===== src/rtl/window_reducer.sv =====
// rtl/window_reducer.sv - reduces fixed windows of signed samples to SUM/MIN/MAX/AVG
// Two-state READ/WRITE controller with sync/notify handshakes on both sides.
module window_reducer #(
  parameter int WINDOW = 4,
  localparam int LOG2W = $clog2(WINDOW)
) (
  input  logic               clk,
  input  logic               rst,
  input  logic signed [31:0] in_data,
  input  logic               in_sync,
  output logic               in_notify,
  input  logic [1:0]         mode,
  output logic signed [31:0] out_data,
  output logic               out_sat,
  output logic               out_notify,
  input  logic               out_sync
);

  localparam int AW = 32 + LOG2W;

  typedef enum logic {S_READ, S_WRITE} state_t;

  state_t                r_state;
  logic [LOG2W-1:0]      r_count;
  logic signed [AW-1:0]  r_acc;
  logic signed [31:0]    r_min;
  logic signed [31:0]    r_max;
  logic [1:0]            r_mode;
  logic signed [31:0]    r_out_data;
  logic                  r_out_sat;
  logic                  r_in_notify;
  logic                  r_out_notify;

  logic                  w_first;
  logic                  w_last;
  logic signed [AW-1:0]  w_sample;
  logic signed [AW-1:0]  w_acc_next;
  logic signed [31:0]    w_min_next;
  logic signed [31:0]    w_max_next;
  logic [1:0]            w_mode_eff;
  logic [LOG2W:0]        w_acc_hi;
  logic                  w_overflow;
  logic signed [31:0]    w_sum_clamped;
  logic signed [31:0]    w_avg;
  logic signed [31:0]    w_result;
  logic                  w_result_sat;

  assign w_first    = (r_count == '0);
  assign w_last     = (r_count == LOG2W'(WINDOW - 1));
  assign w_sample   = {{LOG2W{in_data[31]}}, in_data};
  assign w_acc_next = w_first ? w_sample : r_acc + w_sample;
  assign w_min_next = (w_first || in_data < r_min) ? in_data : r_min;
  assign w_max_next = (w_first || in_data > r_max) ? in_data : r_max;
  assign w_mode_eff = w_first ? mode : r_mode;

  // Accumulator fits 32 bits only when everything from bit 31 up is a sign extension.
  assign w_acc_hi      = w_acc_next[AW-1:31];
  assign w_overflow    = !((&w_acc_hi) || !(|w_acc_hi));
  assign w_sum_clamped = !w_overflow ? w_acc_next[31:0]
                       : (w_acc_next[AW-1] ? 32'sh8000_0000 : 32'sh7FFF_FFFF);
  // Top 32 bits of the accumulator are exactly acc >>> LOG2W (floor toward -inf).
  assign w_avg         = w_acc_next[AW-1:LOG2W];

  always_comb begin
    w_result     = w_sum_clamped;
    w_result_sat = 1'b0;
    case (w_mode_eff)
      2'd0: begin
        w_result     = w_sum_clamped;
        w_result_sat = w_overflow;
      end
      2'd1: w_result = w_min_next;
      2'd2: w_result = w_max_next;
      2'd3: w_result = w_avg;
      default: w_result = w_sum_clamped;
    endcase
  end

  always_ff @(posedge clk) begin
    if (rst) begin
      r_state      <= S_READ;
      r_count      <= '0;
      r_acc        <= '0;
      r_min        <= '0;
      r_max        <= '0;
      r_mode       <= 2'd0;
      r_out_data   <= '0;
      r_out_sat    <= 1'b0;
      r_in_notify  <= 1'b1;
      r_out_notify <= 1'b0;
    end else begin
      case (r_state)
        S_READ: begin
          if (in_sync && r_in_notify) begin
            r_acc   <= w_acc_next;
            r_min   <= w_min_next;
            r_max   <= w_max_next;
            r_mode  <= w_mode_eff;
            r_count <= r_count + 1'b1;
            if (w_last) begin
              r_out_data   <= w_result;
              r_out_sat    <= w_result_sat;
              r_out_notify <= 1'b1;
              r_in_notify  <= 1'b0;
              r_count      <= '0;
              r_state      <= S_WRITE;
            end
          end
        end
        S_WRITE: begin
          if (out_sync) begin
            r_out_notify <= 1'b0;
            r_in_notify  <= 1'b1;
            r_count      <= '0;
            r_state      <= S_READ;
          end
        end
        default: r_state <= S_READ;
      endcase
    end
  end

  assign in_notify  = r_in_notify;
  assign out_notify = r_out_notify;
  assign out_data   = r_out_data;
  assign out_sat    = r_out_sat;

endmodule


===== config.mk =====
export PLATFORM = ihp-sg13g2
export DESIGN_NAME = window_reducer
export DESIGN_NICKNAME = d
export VERILOG_FILES = /design/src/rtl/window_reducer.sv
export SDC_FILE = /design/constraint.sdc
export NUM_CORES = 1
export LEC_CHECK = 0
export BUFFER_PORTS_ARGS = -buffer_cell sg13g2_buf_4
export CAP_MARGIN = 25
export CORE_MARGIN = 20
export CORE_UTILIZATION = 56
export DETAILED_ROUTE_END_ITERATION = 10
export PLACE_DENSITY = 0.8
export SYNTH_ARGS = -nofsm -noshare
export SYNTH_HDL_FRONTEND = slang
export SYNTH_SLANG_ARGS = --single-unit

===== constraint.sdc =====
create_clock -name clk -period 3.2 [get_ports clk]
set_clock_uncertainty 0.2 [all_clocks]
set_input_delay 0.16 -clock clk [delete_from_list [all_inputs] [get_ports clk]]
set_output_delay 0.16 -clock clk [all_outputs]
set_load 0.1 [all_outputs]

# After elaboration in Yosys (flattened, before gate mapping)
# Cells that the tools add are included.
# op_classes
addsub,2
n_lt_le_gt_ge,2
eq_ne,7
muxes,24
bitwise,1
reduce_logical,14
# op_table
op,n
32-bit two-way mux,4
32-bit case mux with 4 select lines,1
34-bit by 32-bit adder with 34-bit output,1
34-bit two-way mux,1
32-bit greater-than comparator,1
32-bit less-than comparator,1
1-bit two-way mux,10
3-bit AND reduction,3
2-bit two-way mux,4
"2-bit == test, second input constant",3
"2-bit inequality test, second input constant",3
1-bit case mux with 2 select lines,3
2-bit zero test,2
2-bit case mux with 2 select lines,1
2-bit AND reduction,2
1-bit logical OR,3
3-bit OR reduction,1
"2-bit by 1-bit adder with 2-bit output, second input constant",1
"2-bit by 1-bit == test with 1-bit output, second input constant",1
1-bit zero test,2
1-bit logical AND,1
1-bit inverter,1
# totals
register_bits,138
in_bits,38
out_inout_bits,35
word_cells,60

# Longest topological paths before layout
# Gate-level depths: netlist (run 1).
# depth
ltp_word,7
depth_mapped,20
mapped_depth_nobuf,12

# Worst setup path before layout (run 1)
# No wires, ideal clock.
# synth_path
kind,reg-to-reg
start,register r_acc[0]
end,register r_out_data[28] (netlist: out_data[28])
t_arrival_ps,2216
t_required_ps,2871
setup_slack_ps,655
stages_incl_launch_ff,20
path_buffers,7
synth_period_minus_slack_ps,2545
cell_sequence,dfrbpq_1 buf_16 nand2_2 o21ai_1 buf_4 a21oi_2 a221oi_1 buf_8 a21o_2 buf_8 a21oi_2 buf_4 a21o_2 buf_8 a21oi_2 mux2_1 nor4_2 buf_8 o21ai_1 o21ai_1
# synth_via
elab_chain_cells,7
# synth_lines
element,line,rtl
start: declaration,25,logic signed [AW-1:0] r_acc;
start signal: assignment,95,r_acc <= w_acc_next;
34-bit by 32-bit adder with 34-bit output (*),51,assign w_acc_next = w_first ? w_sample : r_acc + w_sample;
34-bit two-way mux (*),51,
3-bit OR reduction,58,assign w_overflow = !((&w_acc_hi) || !(|w_acc_hi));
1-bit zero test,58,
1-bit logical OR,58,
32-bit two-way mux,59,assign w_sum_clamped = !w_overflow ? w_acc_next[31:0]
32-bit case mux with 4 select lines (*),67,case (w_mode_eff)
end signal: assignment,101,r_out_data <= w_result;
end: declaration,29,logic signed [31:0] r_out_data;
# Mark *: on every way between the ends. The rest lies on a longest branch, timed or not.
# A chain may end at the register's enable or synchronous reset.

# Worst setup path after layout (run 1)
# layout_path
start,input in_data[12]
end,register r_max[30]
# layout_via
elab_chain_cells,3
# layout_lines
element,line,rtl
start: declaration,9,"input logic signed [31:0] in_data,"
32-bit greater-than comparator,53,assign w_max_next = (w_first || in_data > r_max) ? in_data : r_max;
1-bit logical OR,53,
32-bit two-way mux,53,
end signal: assignment,97,r_max <= w_max_next;
end: declaration,27,logic signed [31:0] r_max;
# No other way between the ends.

==> results.md, run 1 <==
* Run status: finished, violations left
* Failing checks: fanout limit
* Largest area contributor in the netlist: dfrbpq_1
* Combinational power share at 18.8%
* 1st-pass router iterations at 5
* Overflow after GRT at 0
* Max clock buf depth at 3
* Core area at just under 40000 sq um
* Vias in the first global route at between 10000 and 15000
* Cell variety after synth at 37
* N_taps at 0
* Max VDD drop at 9.348 mV
* Mux contribution to synthesized area at 6.343%
* Cells after DPL at between 1500 and 2000
* Power Density at roughly 220 nW/um^2
* Critical path data required time at approximately 3300 ps
* Clock share of power at 37.5%
* Die area at approximately 59000 sq um
* Leading cell types in the layout, fill and taps excluded: nor2_1, o21ai_1, buf_1, a21oi_1
* Sw frac at around 25%
* DRT iter0 DRCs at ~1000
* GRT Resource Usage Total at 12.49%
* Top routing layer used: Metal5
* Die outline height at about 240 microns
* Post-layout nets at 2055
* Initial core utilization at 57.76%
* Mapped Avg Cell Area at 12.84 sq um
* Simple-gate share of the synthesized area at between 20% and 30%
* Crit path time final at ~3000 ps
* Metal2 WL at roughly 26000 microns
* Wire length of the first global-routing pass at between 80000 and 90000 microns
* Leading post-synthesis cells by cell area: dfrbpq_1, o21ai_1, mux2_1, nor2_1, a21oi_1
* Sw Pwr at 1.422 mW
* Final Cycle Share at 93.11%
* Mapped Area at approximately 23000 sq um
* Crit path launch type: input pin
* Post-synthesis xor/xnor area fraction at between 4 and 5%
* Metal3 Routed Length at 25290 microns
* Clk slew on worst S/H paths at 30 ps
* Max-fanout violation count at 1
* Internal at approximately 4.4 mW
* Setup crit end kind: flip-flop
* Fmax at ~340 MHz
* Worst Path Arrival at just over 3000 ps
* Largest family of logic cells by synthesized area: simple AND/OR/NAND/NOR gates
* WL Metal4 at between 4000 and 5000 microns
* Final setup viols at 0
* H-Tree Depth at 5
* Final non-filler cell total at around 2000
* Drt drc at 0
* # diodes at 0
* Hold Vio Cnt, Final at 0
* RSZ-0062 raised after global routing: no
* Layout area overhead at 14.20%
* PortBufs at 72
* Top cell type's share of synthesized area at between 20% and 30%
* Gp weighted congestion at around 0.53
* Worst setup path class: in2reg
* Num ports at 73
* FF+latch count, synth at 138
* Synth warn at 1
* Setup ws final at ~220 ps
* DP Worst Slack at 239.0 ps
* Sequential share of the synthesized area at between 20% and 30%
* DP Wirelength at 43570 microns
* Sequential share of power at approximately 44%
* Slew @ Worst Pin at ~500 ps
* Layout cell share with drive strength beyond 1 at under 10%
* TritonCTS clock tree: built
* Slew Viols, Final at 0
* FP Rows at 52
* # Max-Cap Violations at 0
* Util after Layout at about two thirds
* Slew headroom at between 80% and 90%
* CTS Root Cell: buf_8
* Total number of vias at between 10000 and 15000
* Routed WL per cell at between 20 and 30 microns
* Chip width at about 240 microns
* Setup TNS Final at 0 ps
* CTS Buf Count at 49
* WL final at around 56000 microns
* Complex-gate fraction of the synthesized area at a little under a fifth
* Cells after Synth at roughly 1800
* Hold Path Class: in2reg
* Clk sinks at between 100 and 150
* Initial antenna violation count at 0
* Largest net degree at the start of global routing at 17
* Commonest non-fill, non-tap cell in the layout: nor2_1
* Via-to-Cell Ratio at between 6 and 7
* Leakage Power at 989.0 nW
* Worst skew pair latency at ~380 ps
* Final ANT Viol Nets at 0
* Worst hold slack at about 42 ps
* Worst Path Max Fanout at 7
==> final timing paths <==
kind / slack, ps / end / cells past startpoint / start
worst max register to register: 270 / r_max[30]$_SDFFE_PP0P_ / 14 / r_max[21]$_SDFFE_PP0P_
worst min register to register: 100 / out_notify$_SDFFE_PP0P_ / 2 / out_notify$_SDFFE_PP0P_
worst min-delay path: 40 / r_mode[1]$_SDFFE_PP0P_ / 4 / mode[1]
worst max-delay path: 220 / r_max[30]$_SDFFE_PP0P_ / 18 / in_data[12]
==> synth_stat cells, drive strengths merged <==
cell	n
a221oi	45
nor2b	63
nor3	71
and2	27
and4	8
o21ai	164
xor2	24
a21o	22
nor4	30
nand3b	10
nor2	203
and3	10
or2	21
tiehi	1
or4	6
a21oi	166
xnor2	53
nand3	53
buf	239
inv	64
nand2b	72
dfrbpq	138
a22oi	36
nand4	33
or3	9
mux2	80
nand2	134
==> worst max-delay path, stage by stage <==
cell	delay, ps
dlygate4sd3_1	360
buf_4	90
buf_1	90
nor2b_1	80
nor4_1	280
a22oi_1	130
nor4_1	170
buf_1	150
nand4_1	130
a22oi_1	150
nor3_1	80
nor3_1	200
nor2_1	210
buf_1	180
nor2b_1	70
a21oi_1	50
nor2_1	70
dlygate4sd3_1	380
==> metrics by stage <==
| step | instance area (sq um) | total power, mW |
|---|---|---|
| 6_report | 26140 | 5.803 |
| 5_1_grt | 26140 | 5.998 |
| 4_1_cts | 26100 | 5.776 |
| 3_5_place_dp | 23960 | 3.579 |
| 3_3_place_gp | 23960 | 3.552 |
| 2_1_floorplan | 23880 | 3.365 |
==> layout make-up <==
class | count | area [sq um]
clock buffer | 49 | 1504
clock inverter | 10 | 54.43
fill | 2083 | 13490
inverter | 64 | 348.4
multi-input combinational | 1340 | 13500
sequential | 138 | 6760
tie | 138 | 1002
timing repair buffer | 286 | 2972
==> layer usage <==
layer   global-route usage (%)  vias up
Metal5                       0        -
Metal4                  0.5067       27
Metal3                   20.17      698
Metal2                   30.40     6112
Metal1                       -     6511
==> power by group through the flow <==
stage	registers [mW]	clock network (mW)	logic (mW)
6_report	2.54	2.17	1.09
5_1_grt	2.55	2.27	1.18
4_1_cts	2.54	2.18	1.06
3_5_place_dp	2.56	0	1.02
3_3_place_gp	2.55	0	0.999
2_1_floorplan	2.52	0	0.843
==> flip-flops by register name, indices dropped and copies added, names as in the netlist <==
name,flops
out_sat,1
r_count,2
r_max,32
r_mode,2
r_acc,34
r_state,1
in_notify,1
out_data,32
r_min,32
out_notify,1
==> cells by family after synthesis <==
kind of cell,Yosys count
buffers and inverters,303
XOR/XNOR,77
AO/OA/AOI/OAI,433
flip-flops,138
multiplexers,80
AND/OR/NAND/NOR,750
other,1
==> timing repair <==
item	in CTS	in global routing
hold buffers	36	0
hold endpoints to repair	73	0
setup endpoints to repair	0	4
setup buffers	0	4
resized for setup	0	0
(Power assumes the default switching activity.)
==> run 2: changes to the inputs <==
--- a/config.mk
+++ b/config.mk
@@ -5,7 +5,7 @@
 export SDC_FILE = /design/constraint.sdc
 export NUM_CORES = 1
 export LEC_CHECK = 0
-export BUFFER_PORTS_ARGS = -buffer_cell sg13g2_buf_4
+export BUFFER_PORTS_ARGS = -buffer_cell sg13g2_buf_1
 export CAP_MARGIN = 25
 export CORE_MARGIN = 20
 export CORE_UTILIZATION = 56
==> results.md, run 2 (same netlist as run 1, synthesis figures left out) <==
* Vias in the first global route at 12830 (was 12730)
* Routed WL per cell at 28.07 microns (was 27.62 microns)
* DP Wirelength at 44280 microns (was 43570 microns)
* Layout cell share with drive strength beyond 1 at 4.249% (was 7.654%)
* Util after Layout at 64.51% (was 65.96%)
* Final ANT Viol Nets at 0 (unchanged)
* TritonCTS clock tree: built (unchanged)
* CTS Buf Count at 49 (unchanged)
* Crit path time final at 2999 ps (was 2980 ps)
* Max VDD drop at 4.665 mV (was 9.348 mV)
* Hold Path Class: in2reg (unchanged)
* Overflow after GRT at 0 (unchanged)
* PortBufs at 72 (unchanged)
* Min-delay src: in_data[10] (was mode[1])
* DRT iter0 DRCs at 1521 (was 1036)
* Multi-input gate area at 13500 sq um (about the same)
* Initial antenna violation count at 0 (unchanged)
* GRT Resource Usage Total at 12.70% (was 12.49%)
* Worst setup path startpoint: in_data[9] (was in_data[12])
* Overall power at 5.787 mW (was 5.803 mW)
* Max clock buf depth at 3 (unchanged)
* Post-layout nets at 2054 (was 2055)
* Chip width at 242.2 microns (unchanged)
* Max-fanout violation count at 1 (unchanged)
* Clk slew on worst S/H paths at 30 ps (about the same)
* Final setup viols at 0 (unchanged)
* Gp weighted congestion at 0.5276 (was 0.5290)
* CTS Root Cell: buf_8 (unchanged)
* Layout area overhead at 11.69% (was 14.20%)
* Core area at 39630 sq um (unchanged)
* Largest net degree at the start of global routing at 17 (unchanged)
* Slew Viols, Final at 0 (unchanged)
* Failing checks: fanout limit (unchanged)
* Number of fill cells in the layout at 2122 (was 2083)
* # diodes at 0 (unchanged)
* Wire length of the first global-routing pass at 87850 microns (was 86380 microns)
* Worst setup path class: in2reg (unchanged)
* Worst Path Max Fanout at 8 (was 7)
* Total number of vias at 13490 (was 13350)
* Max FFs per register at 34 (unchanged)
* Leakage Power at 1005 nW (was 989.0 nW)
* Crit path launch type: input pin (unchanged)
* Register name with the most flops: r_acc (unchanged)
* Worst Path Arrival at 3030 ps (was 3040 ps)
* Die area at 58640 sq um (unchanged)
* Die outline height at 242.2 microns (unchanged)
* Initial core utilization at 57.76% (unchanged)
* RSZ-0062 raised after global routing: no (unchanged)
* FP Rows at 52 (unchanged)
* Worst skew pair latency at 370 ps (was 380 ps)
* Commonest non-fill, non-tap cell in the layout: buf_1 (was nor2_1)
* Clk sinks at 138 (unchanged)
* Setup TNS Final at 0 ps (unchanged)
* # Max-Cap Violations at 0 (unchanged)
* Fmax at 333.5 MHz (was 335.6 MHz)
* Slew @ Worst Pin at 599.1 ps (was 488.8 ps)
* H-Tree Depth at 5 (unchanged)
* Final Cycle Share at 93.71% (was 93.11%)
* Worst R2R Start: r_acc[9]$_SDFFE_PP0P_ (was r_max[21]$_SDFFE_PP0P_)
* WL final at 56820 microns (was 55920 microns)
* Drt drc at 0 (unchanged)
* Num ports at 73 (unchanged)
* Reg area at 6760 sq um (unchanged)
* N_taps at 0 (unchanged)
* Setup crit end kind: flip-flop (unchanged)
* Run status: finished, violations left (unchanged)
* Hold Vio Cnt, Final at 0 (unchanged)
* Critical path data required time at 3230 ps (was 3260 ps)
* 1st-pass router iterations at 7 (was 5)
* Via-to-Cell Ratio at 6.663 (was 6.592)
* Slew headroom at 76.11% (was 80.50%)
* Leading cell types in the layout, fill and taps excluded: buf_1, nor2_1, o21ai_1, a21oi_1 (was nor2_1, o21ai_1, buf_1, a21oi_1)
* Power Density at 226.4 nW/um^2 (was 222.0 nW/um^2)
==> run 2: cell type report <==
class / instances / area share, %
clock inverter: 10 / 0.2129
tie: 138 / 3.918
inverter: 64 / 1.363
timing repair buffer: 285 / 9.355
sequential: 138 / 26.45
multi-input combinational: 1340 / 52.82
clock buffer: 49 / 5.884
==> run 2: where the power goes <==
group          switching (mW)  internal, mW
registers              0.0815          2.46
clock network           0.681          1.49
logic                   0.664         0.410
==> run 2: timing repair <==
item / 4_1_cts / 5_1_grt
hold buffers: 28 / 0
hold endpoints to repair: 40 / 0
setup buffers: 0 / 0
resized for setup: 0 / 1
endpoints found under the setup margin: 0 / 16
==> run 2: per-stage QoR <==
stage | hold WS, ps | setup slack [ps] | cells | area [sq um]
6_report | 26.14 | 201.1 | 2024 | 25560
5_1_grt | 33.83 | 72.59 | 2024 | 25560
4_1_cts | 0.1522 | 134.9 | 2024 | 25560
3_5_place_dp | 91.11 | 152.4 | 1937 | 23540
3_3_place_gp | 88.02 | 262.5 | 1937 | 23540
2_1_floorplan | 89.73 | 655.0 | 1919 | 23880
==> run 2: worst paths after layout <==
path	to	slack, ps	cells after the start
worst max register to register	out_data[8]$_SDFFE_PP0P_	230	14
worst max-delay path	out_data[8]$_SDFFE_PP0P_	200	16
worst min register to register	out_notify$_SDFFE_PP0P_	100	2
worst min-delay path	r_min[10]$_SDFFE_PP0P_	30	4
==> run 2: layer usage <==
metal | routed length [microns] | track usage (%) | up-vias
Metal5 | 314 | 0.06503 | -
Metal2 | 26570 | 31.02 | 6137
Metal4 | 4735 | 0.8197 | 42
Metal3 | 25200 | 20.14 | 780
Metal1 | - | - | 6526
==> run 2: critical path: stages <==
cell,delay (ps)
dlygate4sd3_1,340
buf_1,170
xor2_1,180
nand3b_1,130
or2_1,180
nor3_1,310
a21o_2,280
a21oi_2,90
a21o_2,200
a21oi_2,130
mux2_1,210
nor4_2,160
buf_1,180
buf_2,170
o21ai_1,80
o21ai_1,60
==> run 3: changes to the inputs <==
--- a/config.mk
+++ b/config.mk
@@ -7,10 +7,12 @@
 export LEC_CHECK = 0
 export BUFFER_PORTS_ARGS = -buffer_cell sg13g2_buf_1
 export CAP_MARGIN = 25
+export CELL_PAD_IN_SITES_DETAIL_PLACEMENT = 0
+export CELL_PAD_IN_SITES_GLOBAL_PLACEMENT = 1
 export CORE_MARGIN = 20
-export CORE_UTILIZATION = 56
+export CORE_UTILIZATION = 49
 export DETAILED_ROUTE_END_ITERATION = 10
-export PLACE_DENSITY = 0.8
+export PLACE_DENSITY = 0.88
 export SYNTH_ARGS = -nofsm -noshare
 export SYNTH_HDL_FRONTEND = slang
 export SYNTH_SLANG_ARGS = --single-unit
==> results.md, run 3 (same netlist as run 1, synthesis figures left out) <==
* Register name with the most flops: r_acc (unchanged)
* Most frequent CP cell: buf_1
* DRT iter0 DRCs at 821 (was 1521)
* Worst hold stages at 4 (unchanged)
* Leakage Power at 1368 nW (was 1005 nW)
* Final ANT Viol Nets at 0 (unchanged)
* Final setup viols at 0 (unchanged)
* Initial core utilization at 50.17% (was 57.76%)
* Hold Path Class: in2reg (unchanged)
* Final Cycle Share at 93.52% (was 93.71%)
* Largest net degree at the start of global routing at 17 (unchanged)
* Cell count of the worst reg-to-reg path at 15 (was 14)
* Initial antenna violation count at 0 (unchanged)
* # diodes at 0 (unchanged)
* CTS Root Cell: buf_8 (unchanged)
* Failing checks: fanout limit (unchanged)
* Slew @ Worst Pin at 542.9 ps (was 599.1 ps)
* CP peak stage delay at 360 ps (was 340 ps)
* TritonCTS clock tree: built (unchanged)
* Hold Path Sink: r_max[8]$_SDFFE_PP0P_ (was r_min[10]$_SDFFE_PP0P_)
* H-Tree Depth at 5 (unchanged)
* Num ports at 73 (unchanged)
* Chip width at 256.1 microns (was 242.2 microns)
* Final non-filler cell total at 2024 (unchanged)
* Hold Vio Cnt, Final at 0 (unchanged)
* Overall power at 5.793 mW (was 5.787 mW)
* N_taps at 0 (unchanged)
* Max VDD drop at 4.222 mV (was 4.665 mV)
* Critical path data required time at 3250 ps (was 3230 ps)
* Setup crit end kind: flip-flop (unchanged)
* Slew headroom at 78.35% (was 76.11%)
* FP Rows at 56 (was 52)
* Overflow after GRT at 0 (unchanged)
* Clk slew on worst S/H paths at 30 ps (about the same)
* Crit path max-delay cell type: dlygate4sd3_1 (unchanged)
* Gp weighted congestion at 0.5079 (was 0.5276)
* Die outline height at 256.1 microns (was 242.2 microns)
* Number of fill cells in the layout at 2654 (was 2122)
* Post-layout nets at 2054 (unchanged)
* Layout area overhead at 11.98% (was 11.69%)
* Crit path time final at 2993 ps (was 2999 ps)
* Die area at 65600 sq um (was 58640 sq um)
* Slew Viols, Final at 0 (unchanged)
* Worst Path Arrival at 3040 ps (was 3030 ps)
* Wire length of the first global-routing pass at 86340 microns (was 87850 microns)
* RSZ-0062 raised after global routing: no (unchanged)
* GRT Resource Usage Total at 11.30% (was 12.70%)
* Max FFs per register at 34 (unchanged)
* Power Density at 226.1 nW/um^2 (was 226.4 nW/um^2)
* Vias in the first global route at 12650 (was 12830)
* Worst Path Max Fanout at 8 (unchanged)
* Max clock buf depth at 3 (unchanged)
* Layout cell share with drive strength beyond 1 at 4.348% (was 4.249%)
* Routed WL per cell at 28.03 microns (was 28.07 microns)
* Worst skew pair latency at 370 ps (about the same)
* Worst reg2reg setup slack at 310 ps (was 230 ps)
* Drt drc at 0 (unchanged)
* Leading cell types in the layout, fill and taps excluded: buf_1, nor2_1, o21ai_1, a21oi_1 (unchanged)
* DP Wirelength at 44860 microns (was 44280 microns)
* # Max-Cap Violations at 0 (unchanged)
* Total number of vias at 13180 (was 13490)
* Worst setup path class: in2reg (unchanged)
* Max-fanout violation count at 1 (unchanged)
* 1st-pass router iterations at 5 (was 7)
* Fmax at 334.2 MHz (was 333.5 MHz)
* R2r endpoint: out_data[10]$_SDFFE_PP0P_ (was out_data[8]$_SDFFE_PP0P_)
* Via-to-Cell Ratio at 6.511 (was 6.663)
* Commonest non-fill, non-tap cell in the layout: buf_1 (unchanged)
* Run status: finished, violations left (unchanged)
* Crit path launch type: input pin (unchanged)
* Cells after DPL at 1936 (was 1937)
* Core area at 45620 sq um (was 39630 sq um)
* Worst hold slack at 38.25 ps (was 26.14 ps)
* CP Cell Sequence: dlygate4sd3_1 -> buf_1 -> xor2_1 -> nor4_1 -> nand4_1 -> nor4_1 -> nand4_1 -> nand2_1 -> nor3_1 -> nor3_1 -> buf_2 -> buf_1 -> buf_1 -> mux2_1 -> and2_1 -> a221oi_1 -> a21oi_1 (was dlygate4sd3_1 -> buf_1 -> xor2_1 -> nand3b_1 -> or2_1 -> nor3_1 -> a21o_2 -> a21oi_2 -> a21o_2 -> a21oi_2 -> mux2_1 -> nor4_2 -> buf_1 -> buf_2 -> o21ai_1 -> o21ai_1)
* WL final at 56740 microns (was 56820 microns)
* Setup TNS Final at 0 ps (unchanged)
* Min-delay src: in_data[8] (was in_data[10])
* CTS Buf Count at 49 (unchanged)
* Clk sinks at 138 (unchanged)
* PortBufs at 72 (unchanged)
* Worst R2R Start: r_max[27]$_SDFFE_PP0P_ (was r_acc[9]$_SDFFE_PP0P_)
[run 3: cell count changes in the layout (fill, tap and decap cells not counted), sizes merged]
cell         change
buf              -1
dlygate4sd3      +1
[run 3: critical path, delay by kind of cell]
kind            cells  cell delay, ps
xor+xnor            1             140
compound gates      2             190
simple gates        8            1320
buf+inv             5            1060
mux                 1             180
[run 3: worst max path at each step]
stage	from	depth (start not counted)	slack, ps	endpoint
floorplan	r_acc[0]$_SDFFE_PP0P_	19	650	out_data[28]$_SDFFE_PP0P_
global placement	in_data[18]	15	230	out_data[14]$_SDFFE_PP0P_
detailed placement	in_data[18]	15	180	out_data[9]$_SDFFE_PP0P_
finish	in_data[23]	17	210	out_data[10]$_SDFFE_PP0P_
global route	in_data[23]	17	5	out_data[10]$_SDFFE_PP0P_
CTS	in_data[18]	17	200	out_data[12]$_SDFFE_PP0P_
[run 3: through the flow]
step	area (sq um)	utilization (%)	setup WS [ps]
4_1_cts	25620	56.15	201.1
3_5_place_dp	23590	51.70	182.6
5_1_grt	25630	56.18	5.256
3_3_place_gp	23590	51.70	233.0
6_report	25630	56.18	207.4
2_1_floorplan	23880	-	655.0
[run 3: cell type report]
| class | instances | area [sq um] | area share, % |
|---|---|---|---|
| inverter | 64 | 348.4 | 1.359 |
| timing repair buffer | 285 | 2453 | 9.572 |
| clock inverter | 10 | 54.43 | 0.2124 |
| clock buffer | 49 | 1504 | 5.869 |
| multi-input combinational | 1340 | 13510 | 52.70 |
| tie | 138 | 1002 | 3.908 |
| sequential | 138 | 6760 | 26.38 |
[run 3: layer usage]
metal | GRT usage [%] | vias to the layer above | routed length, microns
Metal5 | 0.1055 | - | 207
Metal4 | 0.4395 | 12 | 3403
Metal3 | 18.99 | 545 | 26300
Metal2 | 26.43 | 6099 | 26830
Metal1 | - | 6522 | -
[run 3: repair_timing]
action | CTS | global route
resized for setup | 0 | 1
hold buffers | 29 | 0
endpoints found under the setup margin | 0 | 16
setup buffers | 0 | 0
endpoints found under the hold margin | 46 | 0
[run 3: power by group]
group	internal, mW	switching (mW)
clock	1.49	0.694
sequential	2.46	0.0812
combinational	0.412	0.654
total	4.36	1.43
